**config.mk**
```make
export PLATFORM = asap7
export DESIGN_NAME = decode_queue
export DESIGN_NICKNAME = d
export VERILOG_FILES = /design/src/rtl/decode_queue.sv
export SDC_FILE = /design/constraint.sdc
export NUM_CORES = 1
export LEC_CHECK = 0
export BUFFER_PORTS_ARGS = -buffer_cell BUFx2_ASAP7_75t_R
export CAP_MARGIN = 20
export CORE_MARGIN = 2
export CORE_UTILIZATION = 25
export CORNER = WC
export DETAILED_ROUTE_END_ITERATION = 6
export SETUP_SLACK_MARGIN = 20.0
export SLEW_MARGIN = 15
export SYNTH_ARGS = -nofsm -noshare
export SYNTH_HDL_FRONTEND = slang
export SYNTH_SLANG_ARGS = --single-unit
```
**constraint.sdc**
```tcl
# times in ps, capacitances in fF
create_clock -name clk -period 420 [get_ports clk]
set_input_delay 84 -clock clk [delete_from_list [all_inputs] [get_ports clk]]
set_output_delay 84 -clock clk [all_outputs]
set_load 1 [all_outputs]
```
**src/rtl/decode_queue.sv**
```systemverilog
// ----------------------------------------------------------------------------
// decode_queue
//   Instruction queue that pre-decodes each fetched word into its control-unit
//   start state as it is written. The control unit reads the head entry over
//   a valid/ready handshake. There is no bypass, so a word pushed at one edge
//   reaches the head at the following edge.
//
// Parameters
//   DEPTH   queue entries, any value >= 2 (need not be a power of two)
//   CODE_W  width of the CU state code, >= 7
//   CNT_W   occupancy counter width (derived)
//
// Ports
//   clk        in   rising-edge clock
//   reset      in   asynchronous active-low reset
//   flush      in   synchronous clear, wins over push and pop
//   in_valid   in   fetch offers in_instr
//   in_ready   out  queue not full
//   in_instr   in   fetched 32-bit instruction word
//   out_valid  out  queue not empty
//   out_ready  in   control unit consumes the head this cycle
//   out_instr  out  head instruction, 0 when empty
//   out_code   out  head CU start state, 0 when empty or undefined encoding
//   out_cond   out  head condition-field pass
//   count      out  current occupancy
//   cond_flags in   {N,Z,C,V}, present only when DECODE_COND_EN is defined
//
// Optional feature macro: DECODE_COND_EN
//   Defined   : out_cond is the ARM condition test of the head's [31:28]
//               against cond_flags (0 when empty).
//   Undefined : out_cond simply follows out_valid.
// ----------------------------------------------------------------------------
module decode_queue #(
    parameter int DEPTH  = 4,
    parameter int CODE_W = 8,
    localparam int CNT_W = $clog2(DEPTH + 1)
) (
    input  logic              clk,
    input  logic              reset,
    input  logic              flush,
    input  logic              in_valid,
    output logic              in_ready,
    input  logic [31:0]       in_instr,
    output logic              out_valid,
    input  logic              out_ready,
    output logic [31:0]       out_instr,
    output logic [CODE_W-1:0] out_code,
    output logic              out_cond,
`ifdef DECODE_COND_EN
    input  logic [3:0]        cond_flags,
`endif
    output logic [CNT_W-1:0]  count
);

    localparam int PTR_W = $clog2(DEPTH);

    logic [PTR_W-1:0]  rdPtr_q, rdPtr_d;
    logic [PTR_W-1:0]  wrPtr_q, wrPtr_d;
    logic [CNT_W-1:0]  count_q, count_d;
    logic              push;
    logic              pop;
    logic [6:0]        decCode;
    logic [31:0]       instrMem_q [DEPTH];
    logic [CODE_W-1:0] codeMem_q  [DEPTH];

    // Pointers wrap explicitly so DEPTH need not be a power of two.
    function automatic logic [PTR_W-1:0] nextPtr(input logic [PTR_W-1:0] p);
        return (p == PTR_W'(DEPTH - 1)) ? '0 : p + 1'b1;
    endfunction

    // Handshake flags; the full/empty tests come straight from the counter.
    assign in_ready  = (count_q != CNT_W'(DEPTH));
    assign out_valid = (count_q != '0);
    assign push      = in_valid & in_ready;
    assign pop       = out_valid & out_ready;
    assign count     = count_q;

    // Pre-decode of the incoming word into its CU start state. Every state
    // fits in 7 bits; anything not recognised decodes to 0.
    always_comb begin
        decCode = 7'd0;
        case (in_instr[27:25])
            3'b001: begin
                case (in_instr[24:20])
                    5'b01000: decCode = 7'd7;
                    5'b01001: decCode = 7'd12;
                    5'b10101: decCode = 7'd8;
                    5'b11010: decCode = 7'd9;
                    5'b11011: decCode = 7'd13;
                    default:  decCode = 7'd0;
                endcase
            end
            3'b000: begin
                if (!in_instr[4]) begin
                    case (in_instr[24:20])
                        5'b01000: decCode = (in_instr[11:5] == 7'd0) ? 7'd5 : 7'd6;
                        5'b01001: decCode = (in_instr[11:5] == 7'd0) ? 7'd10 : 7'd11;
                        5'b10101: decCode = 7'd55;
                        5'b11010: decCode = 7'd56;
                        5'b11011: decCode = 7'd57;
                        default:  decCode = 7'd0;
                    endcase
                end else if (in_instr[7]) begin
                    if (in_instr[24]) begin
                        decCode = 7'd25 + {5'd0, in_instr[22:21]};
                    end else if (in_instr[22:21] == 2'b10) begin
                        decCode = 7'd29;
                    end else if (in_instr[22:21] == 2'b00) begin
                        decCode = 7'd30;
                    end
                end
            end
            3'b010: begin
                decCode = in_instr[24] ? (7'd31 + {6'd0, in_instr[21]}) : 7'd33;
            end
            3'b011: begin
                if (!in_instr[4]) begin
                    decCode = in_instr[24] ? (7'd34 + {6'd0, in_instr[21]}) : 7'd36;
                end
            end
            3'b100: begin
                // Block transfers without the S bit; states are ordered
                // loads after stores, then by P, U, W.
                if (!in_instr[22]) begin
                    decCode = 7'd65 + {3'd0, in_instr[20], in_instr[24],
                                       in_instr[23], in_instr[21]};
                end
            end
            3'b101: begin
                decCode = in_instr[24] ? 7'd15 : 7'd14;
            end
            default: decCode = 7'd0;
        endcase
    end

    // Next-state for pointers and occupancy; flush clears everything.
    always_comb begin
        rdPtr_d = rdPtr_q;
        wrPtr_d = wrPtr_q;
        count_d = count_q;
        if (flush) begin
            rdPtr_d = '0;
            wrPtr_d = '0;
            count_d = '0;
        end else begin
            if (push) begin
                wrPtr_d = nextPtr(wrPtr_q);
            end
            if (pop) begin
                rdPtr_d = nextPtr(rdPtr_q);
            end
            if (push && !pop) begin
                count_d = count_q + 1'b1;
            end else if (pop && !push) begin
                count_d = count_q - 1'b1;
            end
        end
    end

    // Control registers; reset drops every entry at once.
    always_ff @(posedge clk or negedge reset) begin
        if (!reset) begin
            rdPtr_q <= '0;
            wrPtr_q <= '0;
            count_q <= '0;
        end else begin
            rdPtr_q <= rdPtr_d;
            wrPtr_q <= wrPtr_d;
            count_q <= count_d;
        end
    end

    // Entry storage needs no reset because the outputs are masked while
    // the queue is empty.
    always_ff @(posedge clk) begin
        if (push) begin
            instrMem_q[wrPtr_q] <= in_instr;
            codeMem_q[wrPtr_q]  <= CODE_W'(decCode);
        end
    end

    // Head entry, forced to zero while the queue is empty.
    assign out_instr = out_valid ? instrMem_q[rdPtr_q] : '0;
    assign out_code  = out_valid ? codeMem_q[rdPtr_q] : '0;

`ifdef DECODE_COND_EN
    logic condBase;

    // Conditions come in complementary pairs: [31:29] picks the base test
    // and [28] inverts it. AL/1111 fall out as 1 and 0 from the same rule.
    always_comb begin
        condBase = 1'b0;
        case (out_instr[31:29])
            3'd0:    condBase = cond_flags[2];
            3'd1:    condBase = cond_flags[1];
            3'd2:    condBase = cond_flags[3];
            3'd3:    condBase = cond_flags[0];
            3'd4:    condBase = cond_flags[1] & ~cond_flags[2];
            3'd5:    condBase = (cond_flags[3] == cond_flags[0]);
            3'd6:    condBase = ~cond_flags[2] & (cond_flags[3] == cond_flags[0]);
            default: condBase = 1'b1;
        endcase
        out_cond = out_valid & (condBase ^ out_instr[28]);
    end
`else
    assign out_cond = out_valid;
`endif

endmodule
```
Word-level counts from Yosys, hierarchy flattened
Memories as Yosys holds them, arrays and structs flattened.
Cells that the tools add are included.
{"block": "totals", "ff_bits": 7, "mem_bits_rw": 156, "input_bits": 37, "output_inout_bits": 46, "wordCells": 68, "mem_count": 2}
{"name": "instrMem_q", "depth": 4, "width": 32, "rd": 1, "rd_ports_with_merged_regs": 0, "wr": 1, "line_no": "63", "text": "logic [31:0] instrMem_q [DEPTH];"}
{"name": "codeMem_q", "depth": 4, "width": 7, "rd": 1, "rd_ports_with_merged_regs": 0, "wr": 1, "line_no": "64", "text": "logic [CODE_W-1:0] codeMem_q [DEPTH];"}
{"block": "classes", "addsub": 8, "n_eq_ne": 14, "muxes": 28, "n_bitwise": 2, "reduce_logical": 11}
{"op": "$pmux 7 s6", "n": 1}
{"op": "$mux 32", "n": 1}
{"op": "$pmux 6 s5", "n": 1}
{"op": "$mux 7", "n": 4}
{"op": "$pmux 4 s5", "n": 1}
{"op": "$mux 6", "n": 3}
{"op": "$eq 5x5->1 const B", "n": 3}
{"op": "$mux 2", "n": 7}
{"op": "$eq 5x4->1 const B", "n": 2}
{"op": "$mux 5", "n": 2}
{"op": "$mux 3", "n": 3}
{"op": "$mux 8", "n": 1}
{"op": "$add 6x1->7 const A", "n": 1}
{"op": "$add 7x4->7 const A", "n": 1}
{"op": "$logic_not 7->1", "n": 1}
{"op": "$add 5x1->6 const A", "n": 1}
{"op": "$add 5x2->6 const A", "n": 1}
{"op": "$eq 2x2->1 const B", "n": 3}
{"op": "$eq 3x2->1 const B", "n": 2}
{"op": "$eq 3x3->1 const B", "n": 2}
{"op": "$reduce_bool 3->1", "n": 2}
{"op": "$add 2x1->2 const B", "n": 2}
{"op": "$mux 1", "n": 4}
{"op": "$reduce_bool 2->1", "n": 2}
{"op": "other kinds (9)", "n": 12}

Depth between registers and ports, before layout
Gate-level depths: netlist of run 1.
{"block": "depth", "word_depth": 7, "depth_mapped": 8, "ltp_nobuf": 5}

Least setup slack after synthesis of run 1
No wires, ideal clock.
{"block": "synth_path", "path_kind": "flip-flop to output port", "start": "register rdPtr_q[0]", "end": "output out_instr[10]", "arrival_ps": 328.4, "required_time_ps": 336.0, "slack_ps": 7.6, "path_stages_with_launch": 7, "path_cell_list": "DFFASRHQNx1 > BUFx2 > BUFx2 > BUFx2 > NAND2x1 > OA211x2 > OA21x2"}
{"block": "synth_between", "elab_chain_cells": 2}
{"element": "start, declared", "line_no": "57", "text": "logic [PTR_W-1:0] rdPtr_q, rdPtr_d;"}
{"element": "start signal, assigned", "line_no": "167", "text": "rdPtr_q <= rdPtr_d;"}
{"element": "$mem_v2 4x32"}
{"element": "$mux 32", "line_no": "183", "text": "assign out_instr = out_valid ? instrMem_q[rdPtr_q] : '0;"}
{"element": "end, declared", "line_no": "46", "text": "output logic [31:0] out_instr,"}
Every way passes these cells.

Final worst setup path of run 1
{"block": "layout_path", "start": "register rdPtr_q[0]", "end": "output out_instr[25]"}
The elaborated chain is that of the path after synthesis.

==> impl_summary.md, run 1 <==
Cells and area
In the final layout, the share of cells above drive strength 1 is about 50%. Excluding fillers, the count of instances in the completed layout stands at 1304. The count of fill cells added during filler insertion is ~2100. The count of antenna diodes in the layout is 0. The net total in the final layout is 1171. The area growth from synthesis to final layout is 35.3%.

For this run, the share of the core covered by cells in the final layout is approximately a third.

Global routing
The overall routing resource usage is 5.63%. The total global routing overflow is 0. The largest net degree at the start of global routing is 40. The number of global-route vias before repair is 8029. The first global-routing pass estimated 4.64 mm of wire.

STA
Subtracting the final worst setup slack from the clock period gives ~540 ps. The final critical path takes up 129% of the cycle. The final count of negative-setup-slack endpoints is about 190.

The post-route setup TNS is -7600 ps. The post-route worst setup slack is -120 ps. The transition time of the tightest slew-check pin is 92.6 ps. The final-report max-slew violation count is 0. Setup repair after global routing could not meet its margin everywhere. The maximum clock frequency is roughly 1.9 GHz. The hold violation total from the final report was 0. The largest clock skew in the final design is 10.6 ps. The worst pin sits at a relative slew slack of a little over 70%.

Clock network
The clock reaches the later pin of the worst-skew pair after 117 ps. The cell sitting at the root of the clock tree is a BUFx8_ASAP7_75t_R. The maximum clock path buffer count is 2. After clock tree synthesis, the clock-pin slew on the worst setup and hold paths is 21 ps.

The number of buffers added by the clock tree synthesis step is 17. TritonCTS built the clock tree. The sink count of the clock tree is 163. The CTS H-tree depth is 4.

Floorplan
Once the floorplan was initialized, standard cells occupied roughly 26% of the core. The die covers 663 um2. The die height is ~26 um. The horizontal die dimension is 25.7 um.

The total I/O pin count is 83. The row count is 79. After floorplanning, the core was sized to cover 462 um2.

Logic synthesis
The synthesis-stage register bit count is 163. Summing the areas of all xor and xnor instances in the mapped netlist gives less than 1% of the synthesized area. The netlist uses 36 different library cells. The gate count after technology mapping is around 960.

The average cell area after synthesis is 0.124 um2. Among all flip-flop cells after synthesis, the most frequent one is DFFHQNx1_ASAP7_75t_R. Summing the areas of all compound-gate instances in the mapped netlist gives roughly a quarter of the synthesized area.

Counting flops with an async set or reset pin after synthesis yields a share of under 10%. After synthesis, flip-flops and latches occupy 40.7% of the total area. The fraction of the mapped netlist area in simple logic gates is 22.8%. Summing every instance area after synthesis gives 118 um2.

By area, the combinational part of the netlist is dominated by compound AO/OA/AOI/OAI gates. The area share of fa/ha/maj cells after synthesis is 0%. The count of warnings emitted by yosys is 1.

Drt
Once detail routing completed, the nets flagged for antenna violations numbered 0. In this run, the number of DRC markers left after iteration 0 of detailed routing was 196. The average via count per standard cell is 7.05. The residual DRC count is 0. Across all layers, the routed design uses between 9000 and 10000 vias. The total wirelength of the detailed-routed design is 3.33 mm. The first-pass iteration count of the detailed router is 4.

After detailed routing, the average wire length per cell comes to 2.56 um.

Worst setup path
For flop-to-flop paths, the worst setup slack is -40 ps. Tracing the worst setup path back leads to its startpoint at rdPtr_q[0]. The start-to-end type of the worst setup path is reg -> out. Walking the worst path, the cells encountered are BUFx6f, BUFx12f, BUFx12f, NAND2x2, OA211x2, OA21x2, BUFx3. In this design, the critical path's most frequently occurring cell is BUFx12f_ASAP7_75t_R. The number of cells on the worst reg-to-reg path is 9. In this run the worst setup path terminates at out_instr[25].

The cell type of the slowest stage on the worst timing path is DFFASRHQNx1_ASAP7_75t_R. The capturing point of the worst reg2reg path is instrMem_q[0][2]. Data on the critical path is required at its endpoint by 336 ps. The sort of element at the start of the critical path is a flop. The arrival time of the worst setup path is 456 ps. The launching point of the worst reg2reg path is count[2].

The worst stage delay on the critical path is between 80 and 90 ps. The maximum fanout count along the critical path is 8. STA classifies the critical path endpoint as a primary output.

Place
The count of buffers from port buffering is 81. Summed over all nets, the half-perimeter wirelength after detailed placement is between 1.5 and 2 mm. The routability-driven placement congestion ratio is ~0.54. The cell total after placement is 1193.

Pwr
The reported leakage power is 2460 nW. The largest vdd supply drop is 4770 uV. The total power is 1.60 mW. Power spread over the standard cell area amounts to 9990 mW/mm2.

Run status
The flow ran to the end, but the final reports show violations. The checks that failed: setup timing.

Min path
The worst hold path belongs to the class in -> reg.

Flow run
Max-cap violations in this run came to 0.
==> state kept, by name (all words and copies together), names as in the netlist <==
signal / cells
instrMem_q: 128
codeMem_q: 28
count: 3
rdPtr_q: 2
wrPtr_q: 2
==> per-stage QoR <==
step / setup slack [ps] / instance area (um2) / hold slack [ps]
final: -120 / 160 / 8.19
after global routing: -140 / 160 / 1.60
after CTS: -123 / 150 / 0.0779
after detailed placement: -25.6 / 129 / 89.7
after global placement: -20.8 / 129 / 89.6
after floorplan: 7.58 / 119 / 55.8
==> layer usage <==
metal / global-route usage, % / vias to the layer above / routed length, um
M1: - / 3527 / -
M2: 12.4 / 5108 / 1290
M3: 11.3 / 478 / 1650
M4: 2.06 / 84 / 304
M5: 1.61 / 0 / 94
M6: 0 / 0 / 0
M7: 0 / - / 0
==> final cells by class <==
cell class                      instances  area, um2  share of cell area (%)
Multi-Input combinational cell        615       66.4                    41.5
Tap cell                              158       4.61                    2.88
Clock buffer                           27       7.16                    4.48
Tie cell                                8      0.350                   0.219
Clock inverter                          4      0.365                   0.228
Inverter                               96       4.32                    2.70
Sequential cell                       163       48.1                    30.1
Timing Repair Buffer                  233       28.6                    17.9
==> worst min path at each step <==
stage / start / endpoint / slack, ps / cells after the start
after floorplan: reset / count[0] / 56 / 0
after global placement: reset / rdPtr_q[1] / 90 / 1
after detailed placement: reset / rdPtr_q[1] / 90 / 1
after CTS: in_instr[30] / instrMem_q[0][30] / 0.08 / 2
after global routing: in_instr[30] / instrMem_q[0][30] / 2 / 2
final: in_instr[31] / instrMem_q[2][31] / 8 / 2
==> repair_timing <==
action,in CTS,in global routing
cloned,18,11
hold buffers,5,0
setup endpoints to repair,174,198
setup buffers,25,26
resized for setup,198,141
endpoints found under the hold margin,11,0
pin swaps,13,19
==> worst max-delay path: cells and delay by family, from the launching register on <==
kind                   cells  cell delay (ps)
buffers and inverters      4              135
AO/OA/AOI/OAI              2               95
flip-flops                 1               88
AND/OR/NAND/NOR            1               13
==> synth_stat cells, drive strengths merged (7+ instances only) <==
cell type	count	area, um2
NOR2	74	6.53
INV	96	4.24
AND2	79	6.91
OA21	62	6.33
AO21	137	12.0
OA211	83	9.68
DFFHQN	156	45.5
BUF	80	6.56
OR3	10	0.875
AOI21	9	1.05
AND3	19	1.66
DFFASRHQN	7	2.65
NAND2	98	8.57
==> logic make-up after synthesis <==
| kind of cell | Yosys count |
|---|---|
| AO/OA/AOI/OAI | 306 |
| XOR/XNOR | 7 |
| buffers and inverters | 176 |
| flip-flops | 163 |
| other | 2 |
| AND/OR/NAND/NOR | 302 |
==> cells in the final DEF, fill, tap and decap left out, drive strengths merged, types with 4 or more instances in the layout <==
cell and instances:
AND5 4, AND3 19, AO21 137, AOI21 9, OA21 62, NAND2 98
XNOR2 6, OR4 5, DFFHQN 156, BUF 260, DFFASRHQN 7, NOR2 74
OR5 6, OA211 83, OAI21 5, AO32 4, INV 100, OR3 10
TIEHI 7, AND2 79
==> report_power, final <==
part / internal (mW) / switching, mW
combinational: 0.307 / 0.216
sequential: 0.554 / 0.0775
clock: 0.285 / 0.156
total: 1.15 / 0.449
Power figures use the tool's default switching activity.
==> run 2: changes to the inputs <==
--- a/config.mk
+++ b/config.mk
@@ -8,9 +8,11 @@
 export BUFFER_PORTS_ARGS = -buffer_cell BUFx2_ASAP7_75t_R
 export CAP_MARGIN = 20
 export CORE_MARGIN = 2
-export CORE_UTILIZATION = 25
+export CORE_UTILIZATION = 45
 export CORNER = WC
 export DETAILED_ROUTE_END_ITERATION = 6
+export PLACE_DENSITY = 0.65
+export REMOVE_ABC_BUFFERS = 1
 export SETUP_SLACK_MARGIN = 20.0
 export SLEW_MARGIN = 15
 export SYNTH_ARGS = -nofsm -noshare
==> run 2 against run 1 <==
Net effect: the run still ends with setup timing unresolved; sequential share of layout area is 0.18 points lower; die area is 38% lower; via count is 0.62% higher; worst hold slack better by 4.3 ps.
==> impl_summary.md, run 2 (same netlist as run 1, synthesis figures left out) <==
Drt
The sum of M4 wire segment lengths after detailed routing came to 273 um (-10%). The total wirelength of the detailed-routed design was 2.97 mm (-11%). The wire length on M3 was 1.48 mm (-10%).

The average detailed-routed wire length per instance was 2.32 um (-9.1%). The detailed-routing wirelength on M2 is 1.16 mm (-10%). The average via count per standard cell is 7.24 (+2.6%). The number of DRC violations after detailed-routing iteration 0 was 211 (+7.7%). The antenna violation net count after detailed routing is 0 (unchanged). The first-pass iteration count of the detailed router is 4 (unchanged). The residual DRC count is 0 (unchanged).

The total number of vias is 9254 (+0.62%).

Pwr
The net switching share of the total power is 29.4% (+1.3 points). The share of total power in combinational logic is 35.0% (+2.2 points). The relative contribution of sequential cells to total power is 41.2% (+1.7 points). The switching power came to 0.451 mW (+0.35%).

The total power is 1.53 mW (-4.0%). The largest vdd supply drop is 4560 uV (-4.5%). The power density relative to cell area is 9530 mW/mm2 (-4.6%). The part of the power in the clock network is 23.8% (-3.8 points). The cell-internal power is 1.08 mW (-5.8%).

The reported leakage power came to 2510 nW (+2.0%).

STA
The period utilization is 130% (+1.1 points). The transition time of the tightest slew-check pin is 119 ps (+26.9 ps). The normalized max-slew margin is 62.7% (-8.4 points). The post-route setup TNS is -11405 ps (-3804 ps). Setup repair after global routing could not meet its margin everywhere. The largest clock skew in the final design is 10.6 ps (-0.0301 ps). The maximum clock frequency is 1.84 GHz (-0.87%). The final-report max-slew violation count is 0 (unchanged).

The final count of negative-setup-slack endpoints came to 203 (+9.1%). The final period demand of the worst path came to 544 ps (+4.72 ps). The hold violation total from the final report came to 0 (unchanged). The post-route worst setup slack is -124 ps (-4.72 ps).

Global routing
The wire length of the first global-routing pass is 4.39 mm (-5.4%). The total global routing overflow is 0 (unchanged). The largest net degree at the start of global routing was 28 (-30%). The overall routing resource usage is 8.38% (+2.8 points). The number of global-route vias before repair was 8105 (+0.95%).

Place
The worst setup slack before clock tree synthesis is -26.7 ps (-1.08 ps). The HPWL after detailed placement is 1.68 mm (-12%). The cell area after placement came to 128 um2 (-0.86%). The routability-driven placement congestion ratio is 0.534 (-0.45%). The count of buffers from port buffering is 81 (unchanged).

Cells and area
The net total in the final layout is 1185 (+1.2%). The area growth from synthesis to final layout is 36.1%. The count of fill cells added during filler insertion came to 1293 (-37%). The final instance area is 161 um2 (+0.59%). In the layout the commonest cells are DFFHQNx1_ASAP7_75t_R (156), AO21x1_ASAP7_75t_R (137), BUFx2_ASAP7_75t_R (110), INVx1_ASAP7_75t_R (92), NAND2x1_ASAP7_75t_R (84). The most frequent standard cell in the layout excluding fill and tap cells is DFFHQNx1_ASAP7_75t_R. The count of antenna diodes in the layout came to 0 (unchanged). More flip-flops sit in one register than any other, and that register is instrMem_q.

The share of cells above drive strength 1 is 50.6% (+0.47 points). The number of flip-flops in the largest register is 128 (unchanged).

Floorplan
The area enclosed by the die boundary is 408 um2 (-38%). The horizontal die dimension is 20.2 um (-22%). The starting utilization of the core area was 46.0% (+20 points). The row count came to 59 (-25%). The die height is 20.2 um (-22%). The core box area is 257 um2 (-44%). The total I/O pin count was 83 (unchanged).

Worst setup path
The minimum setup slack among reg-to-reg paths came to -61 ps (-21 ps). The sort of element at the start of the critical path is a flop. The endpoint identified for the worst register-to-register timing path is instrMem_q[1][23]. The required time at the worst-slack endpoint is 336 ps (about the same). The critical path is of the reg -> out type. The maximum fanout count along the critical path came to 8 (unchanged). The worst register-to-register path begins at count[0]. The number of cells on the worst reg-to-reg path is 10 (+1).

The arrival time of the worst setup path is 460 ps (+5 ps). STA classifies the critical path endpoint as a primary output.

Min path
The startpoint identified for the worst hold timing path is flush. The min-delay analysis places its worst path in the category in -> reg. The path with the worst hold slack has its endpoint at count[1].

The number of cells on the worst hold path is 3 (+1).

Clock network
The CTS H-tree depth is 4 (unchanged). The clock-pin slew reported for the worst setup and hold paths after clock tree synthesis was 26 ps (+5 ps). The clock tree from TritonCTS is built. The maximum clock path buffer count is 2 (unchanged). The clock latency on the worst-skew pair was 129 ps (+12 ps). The library cell used as clock root buffer is BUFx4_ASAP7_75t_R. The sink count of the clock tree is 163 (unchanged).

The number of buffers added by the clock tree synthesis step is 17 (unchanged).

Run status
The flow ran to the end, but the final reports show violations. The final reports fail on setup timing.

Flow run
The number of violations of the max-capacitance limit was 0 (unchanged).
## run 2: power by group through the flow
stage | Clock (mW) | Combinational [mW] | Sequential [mW]
floorplan | 0 | 0.346 | 0.644
global placement | 0 | 0.421 | 0.628
detailed placement | 0 | 0.423 | 0.629
CTS | 0.367 | 0.489 | 0.622
global route | 0.378 | 0.563 | 0.638
finish | 0.365 | 0.536 | 0.632
## run 2: per-layer routing
metal  part of all wire (%)  global-route usage [%]  up-vias
M4                      9.2                    2.29       60
M3                       50                    17.4      520
M6                        0                       0        0
M7                        0                       0        -
M5                      1.9                    1.55        0
M2                       39                    19.2     5117
M1                        -                       -     3557
## run 2: cell type report
| class | instances | area (um2) | area share [%] |
|---|---|---|---|
| clock buffers | 21 | 4.88 | 3.04 |
| clock inverters | 11 | 2.19 | 1.36 |
| inverters | 96 | 4.32 | 2.68 |
| multi-input cells | 616 | 67.1 | 41.7 |
| flip-flops and latches | 163 | 48.1 | 29.9 |
| well taps | 118 | 3.44 | 2.14 |
| tie cells | 8 | 0.350 | 0.217 |
| repair buffers | 246 | 30.5 | 18.9 |
## run 2: through the flow
step           instances  hold WS [ps]  util (%)
5_1_grt             1279          7.28      62.6
3_3_place_gp        1153          86.1      49.8
6_report            1279          12.4      62.6
2_1_floorplan        882          55.8         -
3_5_place_dp        1153          85.9      49.8
4_1_cts             1261          4.79      59.2
## run 2: worst max-delay path by stage
| stage | endpoint | cells after the start | from |
|---|---|---|---|
| floorplan | out_instr[0] | 2 | rdPtr_q[0] |
| global placement | codeMem_q[2][1] | 6 | in_instr[11] |
| detailed placement | codeMem_q[0][1] | 6 | in_instr[11] |
| CTS | out_code[6] | 6 | rdPtr_q[0] |
| global route | out_instr[22] | 7 | rdPtr_q[0] |
| finish | out_code[1] | 7 | rdPtr_q[0] |
## run 2: worst max-delay path, stage by stage (launching register included)
cell	delay (ps)
DFFASRHQNx1_ASAP7_75t_R	88
BUFx6f_ASAP7_75t_R	37
BUFx12f_ASAP7_75t_R	30
BUFx12f_ASAP7_75t_R	33
NAND2x1_ASAP7_75t_R	13
OA211x2_ASAP7_75t_R	53
OA21x2_ASAP7_75t_R	41
BUFx3_ASAP7_75t_R	30
## run 2: repair_timing
item | 4_1_cts | 5_1_grt
hold endpoints to repair | 45 | 1
setup endpoints to repair | 145 | 201
hold buffers | 20 | 1
setup buffers | 31 | 17
gates resized for setup | 230 | 146
gates cloned | 25 | 9
pin swaps | 17 | 12
